<file path="config.mk">
export PLATFORM = asap7
export DESIGN_NAME = mem_access_unit
export DESIGN_NICKNAME = d
export VERILOG_FILES = /design/src/rtl/mips64_mem_pkg.sv /design/src/rtl/mem_lane_align.sv /design/src/rtl/mem_access_unit.sv
export SDC_FILE = /design/constraint.sdc
export NUM_CORES = 1
export LEC_CHECK = 0
export BUFFER_PORTS_ARGS = -buffer_cell BUFx2_ASAP7_75t_R
export CORE_AREA = 1 1 25.8 26
export CORNER = BC
export CTS_CLUSTER_DIAMETER = 25
export CTS_CLUSTER_SIZE = 40
export DETAILED_ROUTE_END_ITERATION = 16
export DIE_AREA = 0 0 26.8 27
export PLACE_DENSITY_LB_ADDON = 0.08
export SKIP_CTS_REPAIR_TIMING = 1
export SYNTH_ARGS = -nofsm -noshare
export SYNTH_HDL_FRONTEND = slang
export SYNTH_SLANG_ARGS = --single-unit
</file>
<file path="constraint.sdc">
# times in ps, capacitances in fF
create_clock -name clk -period 370 [get_ports clk]
set_clock_uncertainty 10 [all_clocks]
set_input_delay 74 -clock clk [delete_from_list [all_inputs] [get_ports clk]]
set_output_delay 74 -clock clk [all_outputs]
set_load 0.5 [all_outputs]
</file>
<file path="src/rtl/mips64_mem_pkg.sv">
// Shared encodings for the MIPS64 data-memory access unit: access sizes,
// FSM states and the alignment rule.
package mips64_mem_pkg;

  typedef enum logic [1:0] {
    SZ_B = 2'd0,
    SZ_H = 2'd1,
    SZ_W = 2'd2,
    SZ_D = 2'd3
  } size_e;

  typedef enum logic [2:0] {
    IDLE = 3'd0,
    RD   = 3'd1,
    CAP  = 3'd2,
    MRG  = 3'd3,
    WR   = 3'd4,
    RESP = 3'd5
  } state_e;

  // An access is misaligned when the byte offset is not a multiple of its size.
  function automatic logic misaligned(size_e sz, logic [2:0] off);
    case (sz)
      SZ_H:    return off[0];
      SZ_W:    return |off[1:0];
      SZ_D:    return |off;
      default: return 1'b0;
    endcase
  endfunction

endpackage

</file>
<file path="src/rtl/mem_lane_align.sv">
// Big-endian byte-lane extraction/extension for loads and lane merge for
// read-modify-write stores. Purely combinational.
module mem_lane_align
  import mips64_mem_pkg::*;
(
  input  size_e       size,
  input  logic [2:0]  offset,
  input  logic        sign_ext,
  input  logic [63:0] rdata,
  input  logic [63:0] wdata,
  output logic [63:0] load_data,
  output logic [63:0] merge_data
);

  logic [63:0] lane_mask;
  logic [63:0] lane;
  logic [2:0]  n_mod8;
  logic [5:0]  shamt;

  always_comb begin
    // NOTE: every output gets a default first so no path can infer a latch.
    lane_mask  = '1;
    n_mod8     = 3'd0;
    load_data  = '0;
    case (size)
      SZ_B: begin lane_mask = 64'h0000_0000_0000_00FF; n_mod8 = 3'd1; end
      SZ_H: begin lane_mask = 64'h0000_0000_0000_FFFF; n_mod8 = 3'd2; end
      SZ_W: begin lane_mask = 64'h0000_0000_FFFF_FFFF; n_mod8 = 3'd4; end
      default: ;
    endcase

    // Lane sits 8*(8-o-n) bits above bit 0; mod-8 arithmetic covers n = 8.
    shamt = {3'd0 - offset - n_mod8, 3'b000};
    lane  = (rdata >> shamt) & lane_mask;

    case (size)
      SZ_B:    load_data = {{56{sign_ext & lane[7]}},  lane[7:0]};
      SZ_H:    load_data = {{48{sign_ext & lane[15]}}, lane[15:0]};
      SZ_W:    load_data = {{32{sign_ext & lane[31]}}, lane[31:0]};
      default: load_data = lane;
    endcase

    merge_data = (rdata & ~(lane_mask << shamt)) | ((wdata & lane_mask) << shamt);
  end

endmodule

</file>
<file path="src/rtl/mem_access_unit.sv">
// Load/store unit: accepts one request at a time, performs aligned loads,
// doubleword stores and read-modify-write sub-doubleword stores.
module mem_access_unit
  import mips64_mem_pkg::*;
#(
  parameter int ADDR_BITS = 64
) (
  input  logic                 clk,
  input  logic                 rst_n,
  input  logic                 req_valid,
  output logic                 req_ready,
  input  logic                 req_wr,
  input  logic [1:0]           req_size,
  input  logic                 req_signed,
  input  logic [ADDR_BITS-1:0] req_addr,
  input  logic [63:0]          req_wdata,
  output logic                 resp_valid,
  output logic                 resp_err,
  output logic [63:0]          resp_rdata,
  output logic                 mem_en,
  output logic                 mem_wr,
  output logic [ADDR_BITS-1:0] mem_addr,
  output logic [63:0]          mem_din,
  input  logic [63:0]          mem_dout
);

  state_e               state, state_nx;
  logic [ADDR_BITS-1:0] addr_q;
  size_e                size_q;
  logic                 signed_q;
  logic                 wr_q;
  logic [63:0]          wdata_q;
  logic                 err_q;
  logic [63:0]          rdata_q;

  logic                 accept;
  logic                 req_mis;
  logic [63:0]          load_data;
  logic [63:0]          merge_data;

  assign req_ready = (state == IDLE);
  assign accept    = req_valid && req_ready;
  assign req_mis   = misaligned(size_e'(req_size), req_addr[2:0]);

  mem_lane_align u_align (
    .size       (size_q),
    .offset     (addr_q[2:0]),
    .sign_ext   (signed_q),
    .rdata      (mem_dout),
    .wdata      (wdata_q),
    .load_data  (load_data),
    .merge_data (merge_data)
  );

  always_ff @(posedge clk or negedge rst_n) begin
    if (!rst_n) begin
      state    <= IDLE;
      addr_q   <= '0;
      size_q   <= SZ_B;
      signed_q <= 1'b0;
      wr_q     <= 1'b0;
      wdata_q  <= '0;
      err_q    <= 1'b0;
      rdata_q  <= '0;
    end else begin
      // NOTE: non-blocking so every register here samples pre-edge values.
      state <= state_nx;
      if (accept) begin
        addr_q   <= req_addr;
        size_q   <= size_e'(req_size);
        signed_q <= req_signed;
        wr_q     <= req_wr;
        wdata_q  <= req_wdata;
        err_q    <= req_mis;
        rdata_q  <= '0;
      end else if (state == CAP) begin
        rdata_q <= load_data;
      end
    end
  end

  // Memory strobes decode straight from state, so a reset drops a pending MRG write.
  always_comb begin
    state_nx   = state;
    mem_en     = 1'b0;
    mem_wr     = 1'b0;
    mem_din    = '0;
    resp_valid = 1'b0;
    case (state)
      IDLE: begin
        if (accept) begin
          if (req_mis)                  state_nx = RESP;
          else if (!req_wr)             state_nx = RD;
          else if (req_size == SZ_D)    state_nx = WR;
          else                          state_nx = RD;
        end
      end
      RD: begin
        mem_en   = 1'b1;
        state_nx = wr_q ? MRG : CAP;
      end
      CAP: state_nx = RESP;
      MRG: begin
        mem_en   = 1'b1;
        mem_wr   = 1'b1;
        mem_din  = merge_data;
        state_nx = RESP;
      end
      WR: begin
        mem_en   = 1'b1;
        mem_wr   = 1'b1;
        mem_din  = wdata_q;
        state_nx = RESP;
      end
      RESP: begin
        resp_valid = 1'b1;
        state_nx   = IDLE;
      end
      default: state_nx = IDLE;
    endcase
  end

  assign mem_addr   = {3'b000, addr_q[ADDR_BITS-1:3]};
  assign resp_err   = err_q;
  assign resp_rdata = rdata_q;

endmodule

</file>
---- Word level (Yosys, flattened, before mapping) ----
Index checks and enable logic that the tools add are counted.
cells by class
  add/subtract/negate cells ............... 2
  $mul .................................... 0
  divide/modulo/power cells ............... 0
  $lt $le $gt $ge ......................... 0
  eq/ne operators ......................... 11
  shift-type cells ........................ 3
  multiplexer cells ....................... 16
  bitwise gates (word level) .............. 8
  reductions and logical operators ........ 9
operators by type and width
  operator               count
  $pmux W64 S3           2
  $and A64 B64 Y64       3
  $mux W64               2
  $pmux W64 S2           1
  $shl A64 B6 Y64        2
  $not A64 Y64           1
  $or A64 B64 Y64        1
  $shr A64 B6 Y64        1
  $pmux W3 S3            2
  $mux W3                4
  $reduce_or A3 Y1       3
  $eq A2 B2 Y1 const B   3
  $eq A3 B2 Y1 const B   2
  $eq A3 B3 Y1 const B   2
  $eq A2 B1 Y1 const B   2
  $mux W1                4
  $reduce_or A2 Y1       2
  $and A1 B1 Y1          3
  $eq A3 B1 Y1 const B   1
  $logic_not A3 Y1       1
  $pmux W1 S3            1
  $sub A1 B3 Y3 const A  1
  $sub A3 B3 Y3          1
  $logic_not A2 Y1       1
  other kinds (3)        3
storage, ports and cells
  flip-flop bits (word level) ............. 200
  latch bits .............................. 0
  memory bits (writable) .................. 0
  memory bits (read-only) ................. 0
  output and inout bits ................... 197
  memories kept ........................... 0

---- Logic depth before layout (Yosys ltp) ----
Gate-level depths: netlist of run 1.
  word-level depth ........................ 9
  gate-level depth with buffers ........... 11

---- Hierarchy ----
Synthesis of run 1 repeated with hierarchy kept, for this count alone.
unflattened totals
  cells, all modules ...................... 1885
  area, all modules ....................... 225.421 um^2
modules (own cells, without submodules)
  module           instances  cells each  area an instance (um^2)  sequential area each (um^2)
  mem_access_unit  1          1031        143.219                  75.816
  mem_lane_align   1          854         82.202                   0.000

---- Worst setup path after synthesis of run 1 ----
Ideal clock, no wire load.
  path type ............................... register to output
  start ................................... register size_q[0]
  end ..................................... output mem_din[10]
  arrival time ............................ 256.9 ps
  setup slack ............................. 29.1 ps
  cell stages (with the launch flop) ...... 11
  buffers on the path ..................... 3
  cell sequence ........................... DFFASRHQNx1 > BUFx4f > NOR2x1 > AND3x1 > AO211x2 > BUFx2 > AND2x2 > BUFx2 > OAI21x1 > AO32x1 > AO22x1
between the ends
  cells in the longest elaborated chain, start to end .. 8
  elaborated cells on any way between the ends .. 13
ends and longest elaborated chain
  item                                  RTL line               source
  start: declaration                    mem_access_unit.sv:29  size_e size_q;
  start signal: assignment              mem_access_unit.sv:70  size_q <= size_e'(req_size);
  $eq A2 B2 Y1 (tied with other cells)  mem_lane_align.sv:25   case (size)
  $pmux W3 S3                           mem_lane_align.sv:25
  $sub A3 B3 Y3                         mem_lane_align.sv:33   shamt = {3'd0 - offset - n_mod8, 3'b000};
  $shl A64 B6 Y64                       mem_lane_align.sv:43   merge_data = (rdata & ~(lane_mask << shamt)) | ((wdata & lane_mask) << shamt);
  $not A64 Y64                          mem_lane_align.sv:43
  $and A64 B64 Y64                      mem_lane_align.sv:43
  $or A64 B64 Y64 *                     mem_lane_align.sv:43
  $pmux W64 S2 *                        mem_access_unit.sv:89  case (state)
  end: declaration                      mem_access_unit.sv:23  output logic [63:0] mem_din,
Every way passes the cells marked *; elsewhere a longest branch is shown, timed or not.

---- Worst setup path after layout of run 1 ----
  start ................................... register addr_q[0]
  end ..................................... output mem_din[47]
between the ends
  cells in the longest elaborated chain, start to end .. 7
  elaborated cells on any way between the ends .. 8
ends and longest elaborated chain
  item                      RTL line               source
  start: declaration        mem_access_unit.sv:28  logic [ADDR_BITS-1:0] addr_q;
  start signal: assignment  mem_access_unit.sv:69  addr_q <= req_addr;
  $sub A1 B3 Y3 *           mem_lane_align.sv:33
  $sub A3 B3 Y3 *           mem_lane_align.sv:33
  $shl A64 B6 Y64           mem_lane_align.sv:43
  $not A64 Y64              mem_lane_align.sv:43
  $and A64 B64 Y64          mem_lane_align.sv:43
  $or A64 B64 Y64 *         mem_lane_align.sv:43
  $pmux W64 S2 *            mem_access_unit.sv:89
Marks and branches as above.

==> impl_metrics.toml, run 1 <==
[power]
vdd_drop_max_mv = 8.54
p_per_area_nw_per_um2 = 29900
power.leakage_nw = 137
finalPower_mw = 7.77

[placed_design]
io_buffers = 392
place_area_um2 = 245
dp_hpwl_mm = 6.46
place_ws_ps = 4.77
place_congestion = 0.641

[synthesis]
synth_seq_area_share_pct = 35.8
synthCells = 1722
synthAdderAreaFrac_pct = 0
synth_compound_area_share_pct = 32.8
synthArstFlopShare_pct = 100
synth_top_area_cell = "DFFASRHQNx1"
ys_warn_count = 1
ys.flop_type = "DFFASRHQNx1"
synth_comb_area_leader = "compound AO/OA/AOI/OAI gates"
ys_ff_latch = 200
synth-xor-area-share_pct = 0.454
synth_most_common_cell = "AO21x1"
yosysTopAreaCellShare_pct = 35.8
synth_common_cells = "AO21x1 (273), INVx1 (217), BUFx2 (200), DFFASRHQNx1 (200), AND3x1 (174)"
synthTopCellsByArea = "DFFASRHQNx1 (36%), AO21x1 (11%), AND3x1 (7.2%), BUFx2 (6.9%), AO22x1 (6.4%)"
synthSimpleGateAreaFrac_pct = 19.0
avgSynthCellArea_um2 = 0.123
ys_types = 42
netlist_area_um2 = 212

[drt]
vias = 19800
wl_per_cell_um = 3.50
wl_mm = 8.46
ant_nets = 0
remaining_drc_errors = 0
first_pass_iters = 7
viasPerCell = 8.20
drt-initial-drc-count = 577

[critical_path]
required_ps = 286
rr_startpoint = "size_q[1]$_DFFE_PN0P_"
ff2ff_setup_slack_ps = 10
r2r_end = "resp_rdata[52]$_DFFE_PN0P_"
path_max_fanout = 16
start_kind = "flop"
worstPathArrival_ps = 328
crit_path_end_kind = "output port"
critPathKind = "flop to output port"
reg2reg_depth = 13

[timing]
maxSlewHeadroom_pct = 18.7
finalCriticalPeriod_ps = 412
hold_slack_ps = 9.33
finalWorstSetupSlack_ps = -41.7
rsz0062_at_grt = "yes"
hold_viol_final = 0
tightest_slew_ps = 260
max_freq_mhz = 2430
period_share_pct = 111
fin_setup_tns_ps = -2289
setup_viol = 64
report.final.slew_viol_count = 0

[floorplanning]
die_h_um = 27
die_x_um = 26.8
die_area_um2 = 724
core.rowCount = 92
io_pins = 396
fp.coreArea_um2 = 614
start_util_pct = 34.5

[run]
cap_violations = 0

[finish]
diodes = 0
fillerInstances = 3408
drive_gt1_share_pct = 35.9
nNetsFinal = 2420
final_cell_area_um2 = 260
synthToLayoutAreaGrowth_pct = 22.4

[global_routing]
grt_remaining_overflow = 0
grt_pass1_wl_mm = 11.5
grt_pass1_vias = 16800
track_usage_pct = 13.4
grt_max_degree = 139

[hold_path]
holdCritPathClass = "input port to async pin"

[clocking]
clock-sinks = 200
clk_pin_slew_worst_paths_ps = 12
cts_buffers = 17
clock_path_buffers = 2
root_buffer = "BUFx8"
clock_latency_ps = 64
cts-htree-levels = 4
cts_tree = "done"

[run_status]
status = "finished, violations left"
violations = "setup timing"
[where the power goes]
group	total [mW]	switching [mW]	internal [mW]
clock network	0.876	0.412	0.464
registers	1.49	0.194	1.30
logic	5.40	2.86	2.54
total	7.77	3.46	4.30
[area by class of cell]
class | count | area (um^2) | share of cell area [%]
sequential | 200 | 75.8 | 29.2
tap | 184 | 5.37 | 2.07
inverter | 218 | 9.62 | 3.71
clock buffer | 18 | 5.48 | 2.11
multi-input combinational | 1091 | 112 | 43.0
clock inverter | 14 | 2.89 | 1.11
timing repair buffer | 490 | 39.8 | 15.3
tie | 203 | 8.88 | 3.42
[per-stage QoR]
| step | cells | util [%] |
|---|---|---|
| 2_1_floorplan | 1923 | - |
| 3_3_place_gp | 2348 | 39.9 |
| 6_report | 2418 | 42.3 |
| 4_1_cts | 2380 | 41.3 |
| 3_5_place_dp | 2348 | 39.9 |
| 5_1_grt | 2418 | 42.3 |
[logic make-up after synthesis]
family          after synthesis
flops                       200
other cells                   2
compound gates              632
buf+inv                     429
simple gates                453
xor+xnor                      6
[routing by layer]
layer,wire [um],global-route usage [%],up-vias
M7,0,0,-
M6,0,0,2
M5,496,5.14,6
M4,906,4.67,321
M3,3990,26.3,1565
M2,3070,29.6,11200
M1,-,-,6753
[worst max-delay path by stage]
| stage | endpoint | start |
|---|---|---|
| 3_5_place_dp | mem_din[46] | size_q[0]$_DFFE_PN0P_ |
| 5_1_grt | mem_din[51] | addr_q[0]$_DFFE_PN0P_ |
| 6_report | mem_din[47] | addr_q[0]$_DFFE_PN0P_ |
| 3_3_place_gp | mem_din[53] | size_q[0]$_DFFE_PN0P_ |
| 2_1_floorplan | mem_din[10] | size_q[0]$_DFFE_PN0P_ |
| 4_1_cts | mem_din[46] | size_q[0]$_DFFE_PN0P_ |
[critical path, stage by stage, from the launching register on]
cell,delay [ps]
DFFASRHQNx1,48
BUFx6f,20
AND2x4,17
AND2x4,15
OR4x2,37
NAND2x2,21
BUFx12f,18
BUFx12f,17
AO32x1,18
AO21x1,12
AO22x1,18
BUFx3,13
[state kept, by name (all words and copies together) (netlist names)]
name / cells
addr_q: 64
resp_rdata: 64
wdata_q: 64
state: 3
size_q: 2
resp_err: 1
signed_q: 1
wr_q: 1
[cell usage in the layout (no fill, tap or decap), types with 4 or more instances in the layout]
| cell type | instances |
|---|---|
| BUFx2 | 365 |
| AO21x1 | 269 |
| INVx1 | 215 |
| DFFASRHQNx1 | 200 |
| TIEHIx1 | 200 |
| AND3x1 | 171 |
| AND2x2 | 91 |
| BUFx3 | 91 |
| AO22x1 | 89 |
| AO221x1 | 62 |
| NAND2x1 | 59 |
| OA21x2 | 55 |
| OA211x2 | 39 |
| AOI21x1 | 38 |
| OR3x1 | 35 |
| NOR2x1 | 35 |
| OR2x2 | 34 |
| AO32x1 | 32 |
| BUFx6f | 24 |
| BUFx16f | 17 |
| AO22x2 | 14 |
| OA22x2 | 8 |
| AND2x4 | 7 |
| INVx5 | 6 |
| AOI211x1 | 6 |
| OAI21x1 | 6 |
| NAND2x2 | 5 |
| AO21x2 | 5 |
| XNOR2x2 | 4 |
| AND4x1 | 4 |
No activity file was read; power rests on OpenSTA's default activity.
==> run 2: changes to the inputs <==
--- a/config.mk
+++ b/config.mk
@@ -12,8 +12,7 @@
 export CTS_CLUSTER_SIZE = 40
 export DETAILED_ROUTE_END_ITERATION = 16
 export DIE_AREA = 0 0 26.8 27
-export PLACE_DENSITY_LB_ADDON = 0.08
-export SKIP_CTS_REPAIR_TIMING = 1
+export PLACE_DENSITY = 0.58
 export SYNTH_ARGS = -nofsm -noshare
 export SYNTH_HDL_FRONTEND = slang
 export SYNTH_SLANG_ARGS = --single-unit
==> constraint.sdc (replaced) <==
# times in ps, capacitances in fF
create_clock -name clk -period 380 [get_ports clk]
set_clock_uncertainty 10 [all_clocks]
set_input_delay 76 -clock clk [delete_from_list [all_inputs] [get_ports clk]]
set_output_delay 76 -clock clk [all_outputs]
set_load 0.5 [all_outputs]
==> run 2 against run 1 <==
The run still ends with setup timing unresolved. Sequential power about the same. Routed wire length decreased by 8.3%. Utilization is 0.14 points higher. Power down 2.9%. Critical endpoint is now mem_din[57]. Largest cell class unchanged.
==> impl_metrics.toml, run 2 (synthesis results as in run 1) <==
[run]
cap_violations = 0

[drt]
ant_nets = 0
wl_m3_mm = 3.54
wl_mm = 7.76
remaining_drc_errors = 0
vias = 19500
wl_per_cell_um = 3.21
m4WireLength_mm = 1.09
first_pass_iters = 5
m2Wirelength_mm = 2.70
viasPerCell = 8.08
drt-initial-drc-count = 541

[clocking]
clk_pin_slew_worst_paths_ps = 14
clock-sinks = 200
root_buffer = "BUFx8"
cts_buffers = 17
hold_buffers = 0
clock_latency_ps = 69
clock_path_buffers = 2
cts-htree-levels = 4
cts_tree = "done"

[floorplanning]
die_h_um = 27
io_pins = 396
core.rowCount = 92
die_x_um = 26.8
start_util_pct = 34.5
fp.coreArea_um2 = 614
die_area_um2 = 724

[critical_path]
cpPeakStageDelay_ps = 44
crit_chain = "BUFx6f > BUFx6f > BUFx12f > OA211x2 > AO32x1 > AND2x2 > AO221x1 > AO22x1 > BUFx3"
crit_path_end_kind = "output port"
start_kind = "flop"
ff2ff_setup_slack_ps = 9
timing.critical_path.mode_cell = "BUFx6f"
worstPathArrival_ps = 336
path_max_fanout = 42
critPathKind = "flop to output port"
required_ps = 294
slowest_stage = "OA211x2"

[power]
p_switching_mw = 3.32
finalPower_mw = 7.54
p_per_area_nw_per_um2 = 29000
vdd_drop_max_mv = 8.63
intPower_mw = 4.23
swShare_pct = 44.0
combPwrFrac_pct = 69.5
power.leakage_nw = 137
clock_power_share_pct = 11.1
seq_power_share_pct = 19.4

[finish]
drive_gt1_share_pct = 36.3
diodes = 0
multi_input_area_um2 = 112
layout_commonest_cell = "BUFx2"
fillerInstances = 3246
layout.cells.non_filler = 2416
synthToLayoutAreaGrowth_pct = 22.8
mostFrequentLayoutCells = "BUFx2 (359), AO21x1 (270), INVx1 (215)"
seq_area_um2 = 75.8
nNetsFinal = 2418
final_core_util_pct = 42.4

[timing]
rsz0062_at_grt = "yes"
tightest_slew_ps = 209
max_freq_mhz = 2370
finalCriticalPeriod_ps = 422
hold_slack_ps = 6.29
period_share_pct = 111
report.final.slew_viol_count = 0
setup_viol = 64
fin_setup_tns_ps = -1884
hold_viol_final = 0
finalWorstSetupSlack_ps = -41.7
maxSlewHeadroom_pct = 34.6

[global_routing]
grt_remaining_overflow = 0
grt_pass1_wl_mm = 10.8
track_usage_pct = 12.5
grt_pass1_vias = 17100
grt_max_degree = 102

[run_status]
status = "finished, violations left"
violations = "setup timing"

[placed_design]
io_buffers = 392
dp_hpwl_mm = 6.07
dp_cells = 2337
place_congestion = 0.671

[hold_path]
holdCritPathClass = "input port to async pin"
## run 2: worst paths after layout
check	startpoint	to	depth (start not counted)
max in group asynchronous	rst_n	wdata_q[7]$_DFFE_PN0P_	2
min	rst_n	resp_rdata[19]$_DFFE_PN0P_	1
max	addr_q[0]$_DFFE_PN0P_	mem_din[57]	9
min in group clk	req_wdata[15]	wdata_q[15]$_DFFE_PN0P_	2
min reg2reg	resp_rdata[15]$_DFFE_PN0P_	resp_rdata[15]$_DFFE_PN0P_	2
max reg2reg	size_q[1]$_DFFE_PN0P_	resp_rdata[56]$_DFFE_PN0P_	12
## run 2: power by group through the flow
stage | Combinational (mW) | Sequential (mW) | Clock (mW)
2_1_floorplan | 3.92 | 1.44 | 0
3_3_place_gp | 4.71 | 1.49 | 0
3_5_place_dp | 4.73 | 1.49 | 0
4_1_cts | 5.08 | 1.46 | 0.845
5_1_grt | 5.40 | 1.48 | 0.872
6_report | 5.24 | 1.46 | 0.840
## run 2: layout make-up
type                    instances  share of cell area, %
clock buffers                  17                   2.04
clock inverters                15                   1.29
inverters                     218                   3.68
multi-input cells            1091                   43.0
flip-flops and latches        200                   29.1
well taps                     184                   2.06
tie cells                     203                   3.41
repair buffers                488                   15.5
## run 2: metrics by stage
step           cell area (um^2)  worst slack, ps
6_report                    260            -41.7
5_1_grt                     260            -43.0
4_1_cts                     259            -30.5
3_5_place_dp                244             7.33
3_3_place_gp                244             11.4
2_1_floorplan               221             37.1
## run 2: timing repair
| action | CTS | global route |
|---|---|---|
| resized for setup | 94 | 30 |
| setup endpoints to repair | 64 | 64 |
| cloned | 8 | 2 |
| pin swaps | 29 | 29 |
| setup buffers | 29 | 9 |
## run 2: worst max-delay path, delay by kind of cell (launching register included)
family	cells	cell delay, ps
AND/OR/NAND/NOR	1	14
flip-flops	1	42
buffers and inverters	4	61
AO/OA/AOI/OAI	4	110
## run 2: routing by layer
layer  share of wire [%]  vias to the layer above  track usage [%]
M1                     -                     6749                -
M7                     0                        -                0
M3                    46                     1701             23.7
M5                   5.5                       12             4.43
M2                    35                    10800             27.3
M6                 0.013                        0                0
M4                    14                      299             5.89
==> run 3: changes to the inputs <==
--- a/config.mk
+++ b/config.mk
@@ -6,12 +6,12 @@
 export NUM_CORES = 1
 export LEC_CHECK = 0
 export BUFFER_PORTS_ARGS = -buffer_cell BUFx2_ASAP7_75t_R
-export CORE_AREA = 1 1 25.8 26
+export CORE_AREA = 3 3 27.8 28
 export CORNER = BC
 export CTS_CLUSTER_DIAMETER = 25
 export CTS_CLUSTER_SIZE = 40
 export DETAILED_ROUTE_END_ITERATION = 16
-export DIE_AREA = 0 0 26.8 27
+export DIE_AREA = 0 0 30.8 31
 export PLACE_DENSITY = 0.58
 export SYNTH_ARGS = -nofsm -noshare
 export SYNTH_HDL_FRONTEND = slang
==> run 3 against run 2 <==
The run still ends with setup timing unresolved. Utilization grew 0.39 points. Non-clock buffer count up 1. Global-route usage fell by 2.1 points. Power up 0.32%. Clock power grew 2.7%. Hold slack better by 2.2 ps. First-iteration DRC count rose by 0.18%. Sequential cell count stayed put. Die area up 32%. Sequential share of layout area up 0.052 points. Maximum frequency is 2.1% higher. Critical path depth increased by 3. Critical endpoint is now mem_din[47]. Largest power group unchanged. Highest routed layer unchanged.
==> impl_metrics.toml, run 3 (synthesis results as in run 1) <==
[clocking]
cts-htree-levels = 4
clock_latency_ps = 61
clk_pin_slew_worst_paths_ps = 12
hold_buffers = 0
clock_path_buffers = 2
clock-sinks = 200
cts_tree = "done"
cts_buffers = 17
root_buffer = "BUFx8"

[placed_design]
dp_hpwl_mm = 6.91
place_area_um2 = 245
io_buffers = 392
place_congestion = 0.627

[timing]
maxSlewHeadroom_pct = 36.1
report.final.slew_viol_count = 0
max_freq_mhz = 2420
setup_viol = 64
period_share_pct = 109
hold_viol_final = 0
finalCriticalPeriod_ps = 413
hold_slack_ps = 8.54
tightest_slew_ps = 204
rsz0062_at_grt = "yes"
finalWorstSetupSlack_ps = -33.2

[critical_path]
worstPathArrival_ps = 327
path_max_fanout = 6
start_kind = "flop"
slowest_stage = "DFFASRHQNx1"
cpPeakStageDelay_ps = 50
crit_chain = "BUFx6f > AND2x4 > AND2x4 > OR4x2 > NAND2x2 > BUFx6f > BUFx12f > BUFx12f > AO21x1 > AO21x1 > AO22x1 > BUFx3"
critPathKind = "flop to output port"
rr_startpoint = "addr_q[0]$_DFFE_PN0P_"
crit_start = "addr_q[0]$_DFFE_PN0P_"
crit_path_end_kind = "output port"
required_ps = 294

[power]
p_per_area_nw_per_um2 = 29100
power.leakage_nw = 138
combPwrFrac_pct = 69.4
clock_power_share_pct = 11.4
seq_power_share_pct = 19.2
vdd_drop_max_mv = 9.41
swShare_pct = 43.8
intPower_mw = 4.25
p_switching_mw = 3.31

[drt]
drt-initial-drc-count = 542
m2Wirelength_mm = 2.70
wl_per_cell_um = 3.56
first_pass_iters = 4
m4WireLength_mm = 1.49
remaining_drc_errors = 0
wl_m3_mm = 3.77
vias = 19500
wl_mm = 8.61
ant_nets = 0
viasPerCell = 8.08

[finish]
seq_area_um2 = 75.8
drive_gt1_share_pct = 37.0
mostFrequentLayoutCells = "BUFx2 (355), AO21x1 (272), INVx1 (214)"
layout_commonest_cell = "BUFx2"
diodes = 0
final_cell_area_um2 = 260
nNetsFinal = 2420
synthToLayoutAreaGrowth_pct = 22.6
multi_input_area_um2 = 112
fillerInstances = 3283

[floorplanning]
start_util_pct = 34.9
fp.coreArea_um2 = 608
die_h_um = 31
core.rowCount = 91
die_x_um = 30.8
io_pins = 396
die_area_um2 = 955

[run_status]
violations = "setup timing"
status = "finished, violations left"

[run]
cap_violations = 0

[global_routing]
grt_pass1_vias = 17000
grt_remaining_overflow = 0
track_usage_pct = 10.4
grt_pass1_wl_mm = 11.8
grt_max_degree = 62

[hold_path]
holdCritPathClass = "input port to async pin"
[run 3: changes by cell type in the layout (fill, tap and decap cells not counted), sizes merged]
cell	before	now
AO211	1	2
BUF	505	511
CKINVDC	8	4
INV	225	224
[run 3: path summary, 6_finish.rpt]
path | to | slack, ps | cells past startpoint
worst max-delay path | mem_din[47] | -33 | 12
worst min-delay path | resp_rdata[61]$_DFFE_PN0P_ | 9 | 1
worst max register to register | resp_rdata[59]$_DFFE_PN0P_ | 11 | 12
worst min register to register | addr_q[35]$_DFFE_PN0P_ | 38 | 2
max in group asynchronous | wdata_q[12]$_DFFE_PN0P_ | 247 | 2
min in group clk | wdata_q[56]$_DFFE_PN0P_ | 16 | 3
[run 3: final cells by class]
class / instances / share of cell area [%]
clock buffer: 22 / 2.41
multi-input combinational: 1092 / 43.2
inverter: 218 / 3.70
timing repair buffer: 489 / 15.3
clock inverter: 10 / 0.763
tie: 203 / 3.42
tap: 182 / 2.04
sequential: 200 / 29.2
[run 3: timing repair]
item                                    4_1_cts  5_1_grt
setup buffers                                22        4
pin swaps                                    19       27
endpoints found under the setup margin       64       64
gates resized for setup                      75       55
cloned                                       12        3
[run 3: stage by stage]
step	instances	TNS, ps	power, mW	worst slack [ps]	utilization (%)
final	2416	-1686	7.57	-33.2	42.8
after global routing	2416	-2236	7.81	-40.3	42.8
after CTS	2409	-1920	7.43	-36.0	42.5
after detailed placement	2343	0	6.30	12.3	40.3
after global placement	2343	0	6.28	14.7	40.3
after floorplan	1923	0	5.36	37.1	-
[run 3: worst max-delay path: cells and delay by family, from the launching register on]
family	cells	cell delay [ps]
DFF	1	50
and+or+nand+nor	4	84
AOI/OAI and AO/OA	3	47
buffers and inverters	5	80
[run 3: power by group through the flow]
stage	Sequential [mW]	Clock [mW]	Combinational, mW
after floorplan	1.44	0	3.92
after global placement	1.47	0	4.81
after detailed placement	1.47	0	4.83
after CTS	1.45	0.872	5.11
after global routing	1.47	0.899	5.44
final	1.45	0.863	5.25
[run 3: routing by layer]
| layer | vias up | track usage (%) | part of all wire [%] |
|---|---|---|---|
| M3 | 1771 | 19.2 | 44 |
| M4 | 320 | 7.19 | 17 |
| M1 | 6756 | - | - |
| M6 | 0 | 0 | 0.012 |
| M2 | 10700 | 20.0 | 31 |
| M7 | - | 0 | 0 |
| M5 | 8 | 4.96 | 7.4 |
